<file path="src/rtl/frame_swap_scheduler.sv">
// Double-buffer swap sequencer: grants the loader the back buffer, holds each
// image for a minimum number of frames and flips banks only on frame boundaries.
module frame_swap_scheduler #(
    parameter int CNT_W       = 8,
    parameter int HOLD_FRAMES = 1,
    parameter int STALE_LIMIT = 255
) (
    input  logic             clk,
    input  logic             rst_n,
    input  logic             frame_complete,
    input  logic             loaded,
    input  logic             freeze,
    output logic             ready,
    output logic             flip,
    output logic             swap_pulse,
    output logic [CNT_W-1:0] frame_count,
    output logic             stale,
    output logic             dropped,
    output logic [CNT_W-1:0] err_count
);

    typedef enum logic {LOADING = 1'b0, PENDING = 1'b1} state_t;

    localparam logic [CNT_W:0]   HOLD_C  = HOLD_FRAMES[CNT_W:0];
    localparam logic [CNT_W-1:0] STALE_C = STALE_LIMIT[CNT_W-1:0];
    localparam logic [CNT_W-1:0] MAX_C   = '1;
    localparam logic [CNT_W-1:0] ONE_C   = {{(CNT_W-1){1'b0}}, 1'b1};
    localparam logic [CNT_W:0]   ONE_W   = {{CNT_W{1'b0}}, 1'b1};

    state_t           state_q, state_d;
    logic             ready_q, ready_d;
    logic             flip_q, flip_d;
    logic             swap_pulse_q, swap_pulse_d;
    logic             dropped_q, dropped_d;
    logic [CNT_W-1:0] frame_count_q, frame_count_d;
    logic [CNT_W-1:0] err_count_q, err_count_d;
    logic             hold_ok, swap_now;

    // One bit wider so frame_count at all-ones cannot wrap the compare.
    assign hold_ok  = ({1'b0, frame_count_q} + ONE_W) >= HOLD_C;
    assign swap_now = frame_complete && hold_ok && !freeze &&
                      (state_q == PENDING || loaded);

    always_comb begin
        state_d       = state_q;
        flip_d        = flip_q;
        swap_pulse_d  = 1'b0;
        dropped_d     = 1'b0;
        frame_count_d = frame_count_q;
        err_count_d   = err_count_q;

        if (swap_now) begin
            flip_d        = ~flip_q;
            swap_pulse_d  = 1'b1;
            frame_count_d = '0;
            state_d       = LOADING;
        end else if (frame_complete && frame_count_q != MAX_C) begin
            frame_count_d = frame_count_q + ONE_C;
        end

        // A load while PENDING wrote a bank that was never granted, even if
        // the pending image swaps out in this same cycle.
        if (loaded) begin
            if (state_q == PENDING) begin
                dropped_d = 1'b1;
                if (err_count_q != MAX_C) err_count_d = err_count_q + ONE_C;
            end else if (!swap_now) begin
                state_d = PENDING;
            end
        end

        ready_d = (state_d == LOADING);
    end

    always_ff @(posedge clk or negedge rst_n) begin
        if (!rst_n) begin
            state_q       <= LOADING;
            ready_q       <= 1'b1;
            flip_q        <= 1'b0;
            swap_pulse_q  <= 1'b0;
            dropped_q     <= 1'b0;
            frame_count_q <= '0;
            err_count_q   <= '0;
        end else begin
            state_q       <= state_d;
            ready_q       <= ready_d;
            flip_q        <= flip_d;
            swap_pulse_q  <= swap_pulse_d;
            dropped_q     <= dropped_d;
            frame_count_q <= frame_count_d;
            err_count_q   <= err_count_d;
        end
    end

    assign ready       = ready_q;
    assign flip        = flip_q;
    assign swap_pulse  = swap_pulse_q;
    assign dropped     = dropped_q;
    assign frame_count = frame_count_q;
    assign err_count   = err_count_q;
    assign stale       = (frame_count_q >= STALE_C);

endmodule

</file>
<file path="config.mk">
export PLATFORM = asap7
export DESIGN_NAME = frame_swap_scheduler
export DESIGN_NICKNAME = d
export VERILOG_FILES = /design/src/rtl/frame_swap_scheduler.sv
export SDC_FILE = /design/constraint.sdc
export NUM_CORES = 1
export LEC_CHECK = 0
export ABC_AREA = 1
export BUFFER_PORTS_ARGS = -buffer_cell BUFx2_ASAP7_75t_R
export CORE_UTILIZATION = 55
export CORNER = WC
export DETAILED_ROUTE_END_ITERATION = 10
export PLACE_DENSITY = 0.8
export REMOVE_ABC_BUFFERS = 1
export SKIP_LAST_GASP = 1
export SLEW_MARGIN = 40
export SYNTH_ARGS = -nofsm -noshare
export SYNTH_HDL_FRONTEND = slang
export SYNTH_SLANG_ARGS = --single-unit
</file>
<file path="constraint.sdc">
# times in ps, capacitances in fF
create_clock -name clk -period 463 [get_ports clk]
set_input_delay 92.6 -clock clk [delete_from_list [all_inputs] [get_ports clk]]
set_output_delay 92.6 -clock clk [all_outputs]
set_load 5 [all_outputs]
</file>
==> reports/metrics.yaml, run 1 <==
grt_start_max_net_pins: 22
seq_area_um2: 7.96
fmax_mhz: 2240
die_y_um: 7.73
routed_via_density: 5.47
cp-end-kind: "primary output"
synthAdderAreaFrac: 0
layout-drive-gt1-share: 0.302
start_kind: "flop"
route.m4.wl_um: 22
fp-row-count: 20
grt_pass1_vias: 1261
seq_power_share: 0.356
wl_m3_um: 168
crit_path_cell_trace: "NOR2x1 -> AND2x2 -> NAND2x1 -> INVx1 -> BUFx2"
final_core_util: 0.746
setup_viol: 0
dp_cells: 220
synth_compound_area_frac: 0.154
synthCells: 133
dp_hpwl_um: 256
synth-seq-area-share: 0.441
ctsRootBufferMaster: "BUFx2"
crit_fanout: 4
slowest_stage: "DFFASRHQNx1"
slew_viol_final: 0
globalplace.congestion: 0.514
synth_area_um2: 18.0
synth_comb_area_leader: "simple AND/OR/NAND/NOR gates"
coreArea_um2: 30.6
wl_per_cell_um: 1.39
cts_resized: 0
p_leak_uw: 0.207
ys_seq_elements: 21
clk_path_buf_depth: 2
relSlewSlack: 0.507
setup_tns_ps: 0
port-buffer-count: 25
antenna-diode-count: 0
cp_top_family: "flip-flops"
critPathBufInv: 2
via_count: 1253
hold_viol_final: 0
intPower_uw: 103
htree_levels: 1
initial_core_util: 0.589
clkTransAtPathRegs_ps: 59
setup_slack_ps: 17.2
postRouteAntennaNets: 0
pwr-share-clk: 0.139
comb_power_share: 0.505
worstMarginPinSlew_ps: 158
grt_usage: 0.0720
critPathArrivalTime_ps: 353
clk-insertion-delay-late_ps: 70
min_period_over_period: 0.963
synthSimpleGateAreaFrac: 0.279
path_class: "flop to primary output"
grt_pass1_wl_um: 547
rr_worst_depth: 6
drc: 0
drt_iter0_markers: 45
cts_buffers: 3
power_density_nw_per_um2: 8050
syn_avg_cell_area_um2: 0.136
die_w_um: 7.73
swShare: 0.440
min_path_type: "primary input to async pin"
wirelength_um: 318
firstDrtPassIters: 2
cts_tree: "done"
areaGrowthSynthToFinish_pct: 26.6
synth_xor_area_frac: 0.0445
cpPeakStageDelay_ps: 124
holdBufCountCts: 0
final_cell_count_no_fill: 229
peakVddDrop_mv: 6.21
cp.depth: 5
pin_count: 26
pre_cts_ws_ps: 63.8
fin_skew_ps: 4.04
min_period_ps: 446
cap_violations: 0
nFillCells: 168
fin_nets: 195
required_ps: 370
switching_power_uw: 80.8
m2_length_um: 115
holdWs_ps: 26.5
synth_cell_types: 21
clock-sinks: 21
yosysWarningCount: 1
fp.dieArea_um2: 59.7
rsz0062_at_grt: "no"
overflow: 0
status: "completed"
multiInputGateArea_um2: 8.60
per-layer routing:
metal	part of all wire	track usage	vias to the layer above
M2	0.36	0.155	675
M4	0.069	0.0238	21
M6	0	0	0
M3	0.53	0.147	65
M7	0	0	-
M1	-	-	492
M5	0.038	0.0265	0
state kept, by name, indices dropped and copies added (netlist names):
signal       count
frame_count      8
ready            1
flip             1
dropped          1
state_q          1
swap_pulse       1
err_count        8
cells in the mapped netlist:
library cell	n	area (um^2)
INVx4	1	0.0875
AOI21x1	9	1.05
NOR2x2	1	0.146
XOR2x2	4	0.642
NOR2x1	14	1.22
AO31x2	1	0.233
INVx1	29	1.27
NAND2x1	16	1.40
AND3x1	4	0.350
AND2x2	7	0.612
BUFx2	1	0.0729
OR3x1	1	0.0875
XNOR2x2	1	0.160
DFFASRHQNx1	21	7.96
AO21x1	4	0.350
NAND3x1	5	0.802
TIEHIx1	1	0.0437
OR2x4	1	0.117
OAI21x1	8	0.933
OA21x2	2	0.204
NAND2x2	2	0.292
power groups by stage:
stage          Combinational (uW)  Clock (uW)  Sequential (uW)
6_report                     92.7        25.6             65.5
3_5_place_dp                 90.4           0             67.9
4_1_cts                      92.5        25.9             65.8
5_1_grt                      96.5        27.2             66.2
2_1_floorplan                69.4           0             66.9
3_3_place_gp                 88.9           0             67.3
stage by stage:
stage	area [um^2]	total power (uW)
2_1_floorplan	18.8	136
3_3_place_gp	22.0	156
3_5_place_dp	22.0	158
4_1_cts	22.6	184
5_1_grt	22.8	190
6_report	22.8	184
cell families after synthesis:
group                  after synthesis
XOR/XNOR                             5
AO/OA/AOI/OAI                       24
flip-flops                          21
other                                1
buffers and inverters               31
AND/OR/NAND/NOR                     51
path summary, 6_finish.rpt:
check | from | to | slack (ps)
worst max register to register | frame_count[1]$_DFFE_PN0P_ | frame_count[2]$_DFFE_PN0P_ | 75
worst min-delay path | rst_n | frame_count[1]$_DFFE_PN0P_ | 26
worst min register to register | err_count[4]$_DFFE_PN0P_ | err_count[4]$_DFFE_PN0P_ | 97
worst max-delay path | frame_count[7]$_DFFE_PN0P_ | stale | 17
max in group asynchronous | rst_n | ready$_DFF_PN1_ | 357
min in group clk | loaded | ready$_DFF_PN1_ | 63
layout by cell type, fill, tap and decap left out, types with 5 or more instances in the layout:
master / Yosys / layout
BUFx2: 1 / 36
INVx1: 29 / 29
DFFASRHQNx1: 21 / 21
TIEHIx1: 1 / 21
NAND2x1: 16 / 16
NOR2x1: 14 / 14
AOI21x1: 9 / 9
OAI21x1: 8 / 8
AND2x2: 7 / 7
NAND3x1: 5 / 5
repair_timing:
item | in CTS | in global routing
setup buffers | 2 | 3
endpoints found under the hold margin | 0 | 0
endpoints found under the setup margin | 1 | 1
layout make-up:
cell class,instances,share of cell area
multi-input cells,80,0.377
flip-flops and latches,21,0.349
repair buffers,33,0.105
inverters,30,0.0594
well taps,40,0.0511
tie cells,21,0.0402
clock buffers,4,0.0185
(Power assumes the default switching activity.)
==> run 2, diff against run 1 <==
--- a/config.mk
+++ b/config.mk
@@ -6,12 +6,13 @@
 export NUM_CORES = 1
 export LEC_CHECK = 0
 export ABC_AREA = 1
-export BUFFER_PORTS_ARGS = -buffer_cell BUFx2_ASAP7_75t_R
+export BUFFER_PORTS_ARGS = -buffer_cell BUFx3_ASAP7_75t_R
 export CORE_UTILIZATION = 55
 export CORNER = WC
 export DETAILED_ROUTE_END_ITERATION = 10
 export PLACE_DENSITY = 0.8
 export REMOVE_ABC_BUFFERS = 1
+export SKIP_CTS_REPAIR_TIMING = 1
 export SKIP_LAST_GASP = 1
 export SLEW_MARGIN = 40
 export SYNTH_ARGS = -nofsm -noshare
==> reports/metrics.yaml, run 2 (synthesis gave the netlist of run 1 again) <==
fmax_mhz: 2220  # -1.2%
drt_iter0_markers: 5  # -89%
place_area_um2: 22.4  # +1.7%
fp-row-count: 20  # unchanged
seq_area_um2: 7.96  # unchanged
clk_path_buf_depth: 2  # unchanged
pin_count: 26  # unchanged
wl_m3_um: 150  # -11%
fin_skew_ps: 6.79  # +2.75 ps
endpoint: "stale"
power_density_nw_per_um2: 8130  # +1.0%
final_common_cell: "INVx1"
setup_viol: 0  # unchanged
grt_usage: 0.0641  # -0.00784
slowest_stage: "DFFASRHQNx1"
path_class: "flop to primary output"
routed_via_density: 5.25  # -4.1%
overflow: 0  # unchanged
crit_fanout: 4  # unchanged
cpPeakStageDelay_ps: 118  # -6 ps
via_count: 1196  # -4.5%
cts_buffers: 3  # unchanged
initial_core_util: 0.589  # unchanged
required_ps: 370  # about the same
globalplace.congestion: 0.486  # -5.4%
r2r-end: "frame_count[4]$_DFFE_PN0P_"
clk-insertion-delay-late_ps: 70  # about the same
stdcell_area_um2: 23.1  # +1.3%
clkTransAtPathRegs_ps: 58  # -2 ps
cts_tree: "done"
cp-startpoint: "frame_count[4]$_DFFE_PN0P_"
die_y_um: 7.73  # unchanged
grt_start_max_net_pins: 22  # unchanged
htree_levels: 1  # unchanged
relSlewSlack: 0.537  # +0.0291
regToRegSetupSlack_ps: 64  # -11 ps
route.m4.wl_um: 25  # +14%
min_path_type: "primary input to async pin"
firstDrtPassIters: 2  # unchanged
areaGrowthSynthToFinish_pct: 28.3
clock-sinks: 21  # unchanged
peakVddDrop_mv: 6.71  # +8.2%
hold_viol_final: 0  # unchanged
cap_violations: 0  # unchanged
fp.dieArea_um2: 59.7  # unchanged
nFillCells: 162  # -3.6%
antenna-diode-count: 0  # unchanged
drc: 0  # unchanged
slew_viol_final: 0  # unchanged
rr_startpoint: "frame_count[1]$_DFFE_PN0P_"
min_period_over_period: 0.974  # +0.0116
p_leak_uw: 0.221  # +6.9%
wl_per_cell_um: 1.31  # -5.9%
critPathArrivalTime_ps: 359  # +5 ps
worstMarginPinSlew_ps: 148  # -9.31 ps
start_kind: "flop"
grt_pass1_wl_um: 503  # -8.0%
dp_hpwl_um: 240  # -6.3%
multiInputGateArea_um2: 8.60  # unchanged
grt_pass1_vias: 1199  # -4.9%
port-buffer-count: 25  # unchanged
min_period_ps: 451  # +5.37 ps
fin_nets: 194  # -0.51%
die_w_um: 7.73  # unchanged
m2_length_um: 111  # -3.5%
crit_path_cell_trace: "NOR2x1 -> AND2x2 -> NAND2x1 -> INVx1 -> BUFx3"
coreArea_um2: 30.6  # unchanged
status: "completed"
postRouteAntennaNets: 0  # unchanged
ctsRootBufferMaster: "BUFx2"
rr_worst_depth: 6  # unchanged
final_core_util: 0.756  # +0.0100
layout_common_cells: "INVx1, BUFx3, DFFASRHQNx1, TIEHIx1, NAND2x1"
cp-end-kind: "primary output"
layout-drive-gt1-share: 0.298  # -0.00371
wirelength_um: 298  # -6.3%
## run 2: layout make-up
| class | instances | share of cell area |
|---|---|---|
| Multi-Input combinational cell | 80 | 0.372 |
| Sequential cell | 21 | 0.344 |
| Timing Repair Buffer | 32 | 0.117 |
| Inverter | 30 | 0.0586 |
| Tap cell | 40 | 0.0504 |
| Tie cell | 21 | 0.0397 |
| Clock buffer | 4 | 0.0183 |
## run 2: report_power, final
part,internal [uW],switching (uW)
registers,54.2,11.8
logic,41.0,55.4
clock network,12.3,13.1
total,108,80.4
## run 2: worst min-delay path by stage
stage                             startpoint                    endpoint  slack (ps)  cells past startpoint
finish                                 rst_n  frame_count[1]$_DFFE_PN0P_          16                      1
global route                           rst_n        swap_pulse$_DFF_PN0_          16                      1
CTS                                    rst_n        swap_pulse$_DFF_PN0_          18                      1
detailed placement  err_count[4]$_DFFE_PN0P_    err_count[4]$_DFFE_PN0P_          99                      1
global placement    err_count[4]$_DFFE_PN0P_    err_count[4]$_DFFE_PN0P_          98                      1
floorplan                              rst_n             ready$_DFF_PN1_          50                      0
## run 2: layer usage
layer,GRT usage,part of all wire,vias to the layer above
M7,0,0,-
M6,0,0,0
M5,0.0129,0.034,0
M4,0.0238,0.084,17
M3,0.131,0.50,55
M2,0.146,0.37,634
M1,-,-,490
## run 2: metrics by stage
stage / TNS [ps] / instances / total power (uW) / setup slack (ps) / hold slack (ps)
4_1_cts: -7.48 / 224 / 187 / -7.48 / 17.8
2_1_floorplan: 0 / 152 / 136 / 49.5 / 49.8
3_3_place_gp: 0 / 220 / 161 / 70.6 / 98.0
5_1_grt: -4.46 / 228 / 194 / -4.46 / 15.7
3_5_place_dp: 0 / 220 / 163 / 69.5 / 99.4
6_report: 0 / 228 / 188 / 11.8 / 16.2
## run 2: worst max-delay path, delay by kind of cell (launching register included)
kind / cells / cell delay, ps
DFF: 1 / 118
buffers and inverters: 2 / 53
and+or+nand+nor: 3 / 117
==> run 3, diff against run 2 <==
==> constraint.sdc (replaced) <==
# times in ps, capacitances in fF
create_clock -name clk -period 470 [get_ports clk]
set_input_delay 94 -clock clk [delete_from_list [all_inputs] [get_ports clk]]
set_output_delay 94 -clock clk [all_outputs]
set_load 5 [all_outputs]
==> reports/metrics.yaml, run 3 (synthesis gave the netlist of run 1 again) <==
status: "completed"
power_density_nw_per_um2: 8020  # -1.4%
critPathArrivalTime_ps: 353  # -6 ps
via_count: 1230  # +2.8%
overflow: 0  # unchanged
final_cell_count_no_fill: 227  # -0.44%
grt_usage: 0.0634  # -0.000767
setup_slack_ps: 23.2  # +11.3 ps
port-buffer-count: 25  # unchanged
drc: 0  # unchanged
rsz0062_at_grt: "no"
grt_pass1_wl_um: 489  # -2.8%
setup_tns_ps: 0  # unchanged
fp-row-count: 20  # unchanged
dp_hpwl_um: 238  # -0.79%
slew_viol_final: 0  # unchanged
start_kind: "flop"
holdWs_ps: 19.6  # +3.38 ps
die_y_um: 7.73  # unchanged
initial_core_util: 0.589  # unchanged
cp-end-kind: "primary output"
fp.dieArea_um2: 59.7  # unchanged
fin_skew_ps: 6.34  # -0.449 ps
peakVddDrop_mv: 6.35  # -5.4%
postRouteAntennaNets: 0  # unchanged
firstDrtPassIters: 2  # unchanged
antenna-diode-count: 0  # unchanged
ctsRootBufferMaster: "BUFx2"
fin_nets: 193  # -0.52%
min_period_over_period: 0.951
worstMarginPinSlew_ps: 153  # +4.26 ps
cap_violations: 0  # unchanged
layout-drive-gt1-share: 0.294  # -0.00375
final_common_cell: "INVx1"
wl_per_cell_um: 1.36  # +3.8%
min_path_type: "primary input to async pin"
clkTransAtPathRegs_ps: 56  # -2 ps
cts_buffers: 3  # unchanged
fmax_mhz: 2240
grt_start_max_net_pins: 22  # unchanged
min_period_ps: 447
globalplace.congestion: 0.492  # +1.2%
clock-sinks: 21  # unchanged
htree_levels: 1  # unchanged
crit_fanout: 4  # unchanged
pin_count: 26  # unchanged
setup_viol: 0  # unchanged
dp_cells: 219  # -0.45%
die_w_um: 7.73  # unchanged
cts_tree: "done"
relSlewSlack: 0.523  # -0.0133
p_leak_uw: 0.220  # -0.88%
routed_via_density: 5.42  # +3.3%
stdcell_area_um2: 23.1  # -0.38%
clk-insertion-delay-late_ps: 69  # about the same
coreArea_um2: 30.6  # unchanged
drt_iter0_markers: 1  # -4
layout_common_cells: "INVx1, BUFx3, DFFASRHQNx1, TIEHIx1, NAND2x1"
grt_pass1_vias: 1166  # -2.8%
path_class: "flop to primary output"
hold_viol_final: 0  # unchanged
areaGrowthSynthToFinish_pct: 27.8
pre_cts_ws_ps: 61.0  # -8.50 ps
required_ps: 376  # +6 ps
wirelength_um: 308  # +3.4%
clk_path_buf_depth: 2  # unchanged
place_area_um2: 22.3  # -0.39%
-- run 3: changes by cell type in the layout (fill, tap and decap cells not counted), sizes merged --
cell,change
BUF,-1
-- run 3: worst paths after layout --
check	from	slack, ps	cells after the start	end
setup / recovery	frame_count[6]$_DFFE_PN0P_	23	5	stale
hold / removal	rst_n	20	1	frame_count[1]$_DFFE_PN0P_
setup reg to reg	frame_count[1]$_DFFE_PN0P_	64	6	frame_count[6]$_DFFE_PN0P_
hold reg to reg	err_count[4]$_DFFE_PN0P_	100	1	err_count[4]$_DFFE_PN0P_
max in group asynchronous	rst_n	390	1	ready$_DFF_PN1_
min in group clk	freeze	60	3	ready$_DFF_PN1_
-- run 3: metrics by stage --
stage / utilization / total power, uW
floorplan: - / 134
global placement: 0.730 / 158
detailed placement: 0.730 / 160
CTS: 0.743 / 184
global route: 0.753 / 192
finish: 0.753 / 185
-- run 3: layout make-up --
class	count	area (um^2)
fillers	160	7.57
clock buffers	4	0.423
tie cells	21	0.919
multi-input cells	80	8.60
flip-flops and latches	21	7.96
inverters	30	1.36
repair buffers	31	2.62
well taps	40	1.17
-- run 3: critical path, stage by stage, from the launching register on --
cell and delay [ps]:
DFFASRHQNx1 125, NOR2x1 41, AND2x2 40, NAND2x1 23, INVx1 17, BUFx3 36
-- run 3: report_power, final --
part           leakage (uW)  switching, uW  internal (uW)
Sequential           0.0490           11.7           53.4
Combinational         0.163           54.7           40.1
Clock               0.00707           12.6           12.1
Total                 0.220           79.0            106
-- run 3: routing by layer --
metal / share of wire / track usage / routed length (um) / up-vias
M1: - / - / - / 488
M2: 0.37 / 0.144 / 115 / 663
M3: 0.51 / 0.121 / 156 / 62
M4: 0.081 / 0.0245 / 25 / 17
M5: 0.036 / 0.0236 / 11 / 0
M6: 0 / 0 / 0 / 0
M7: 0 / 0 / 0 / -
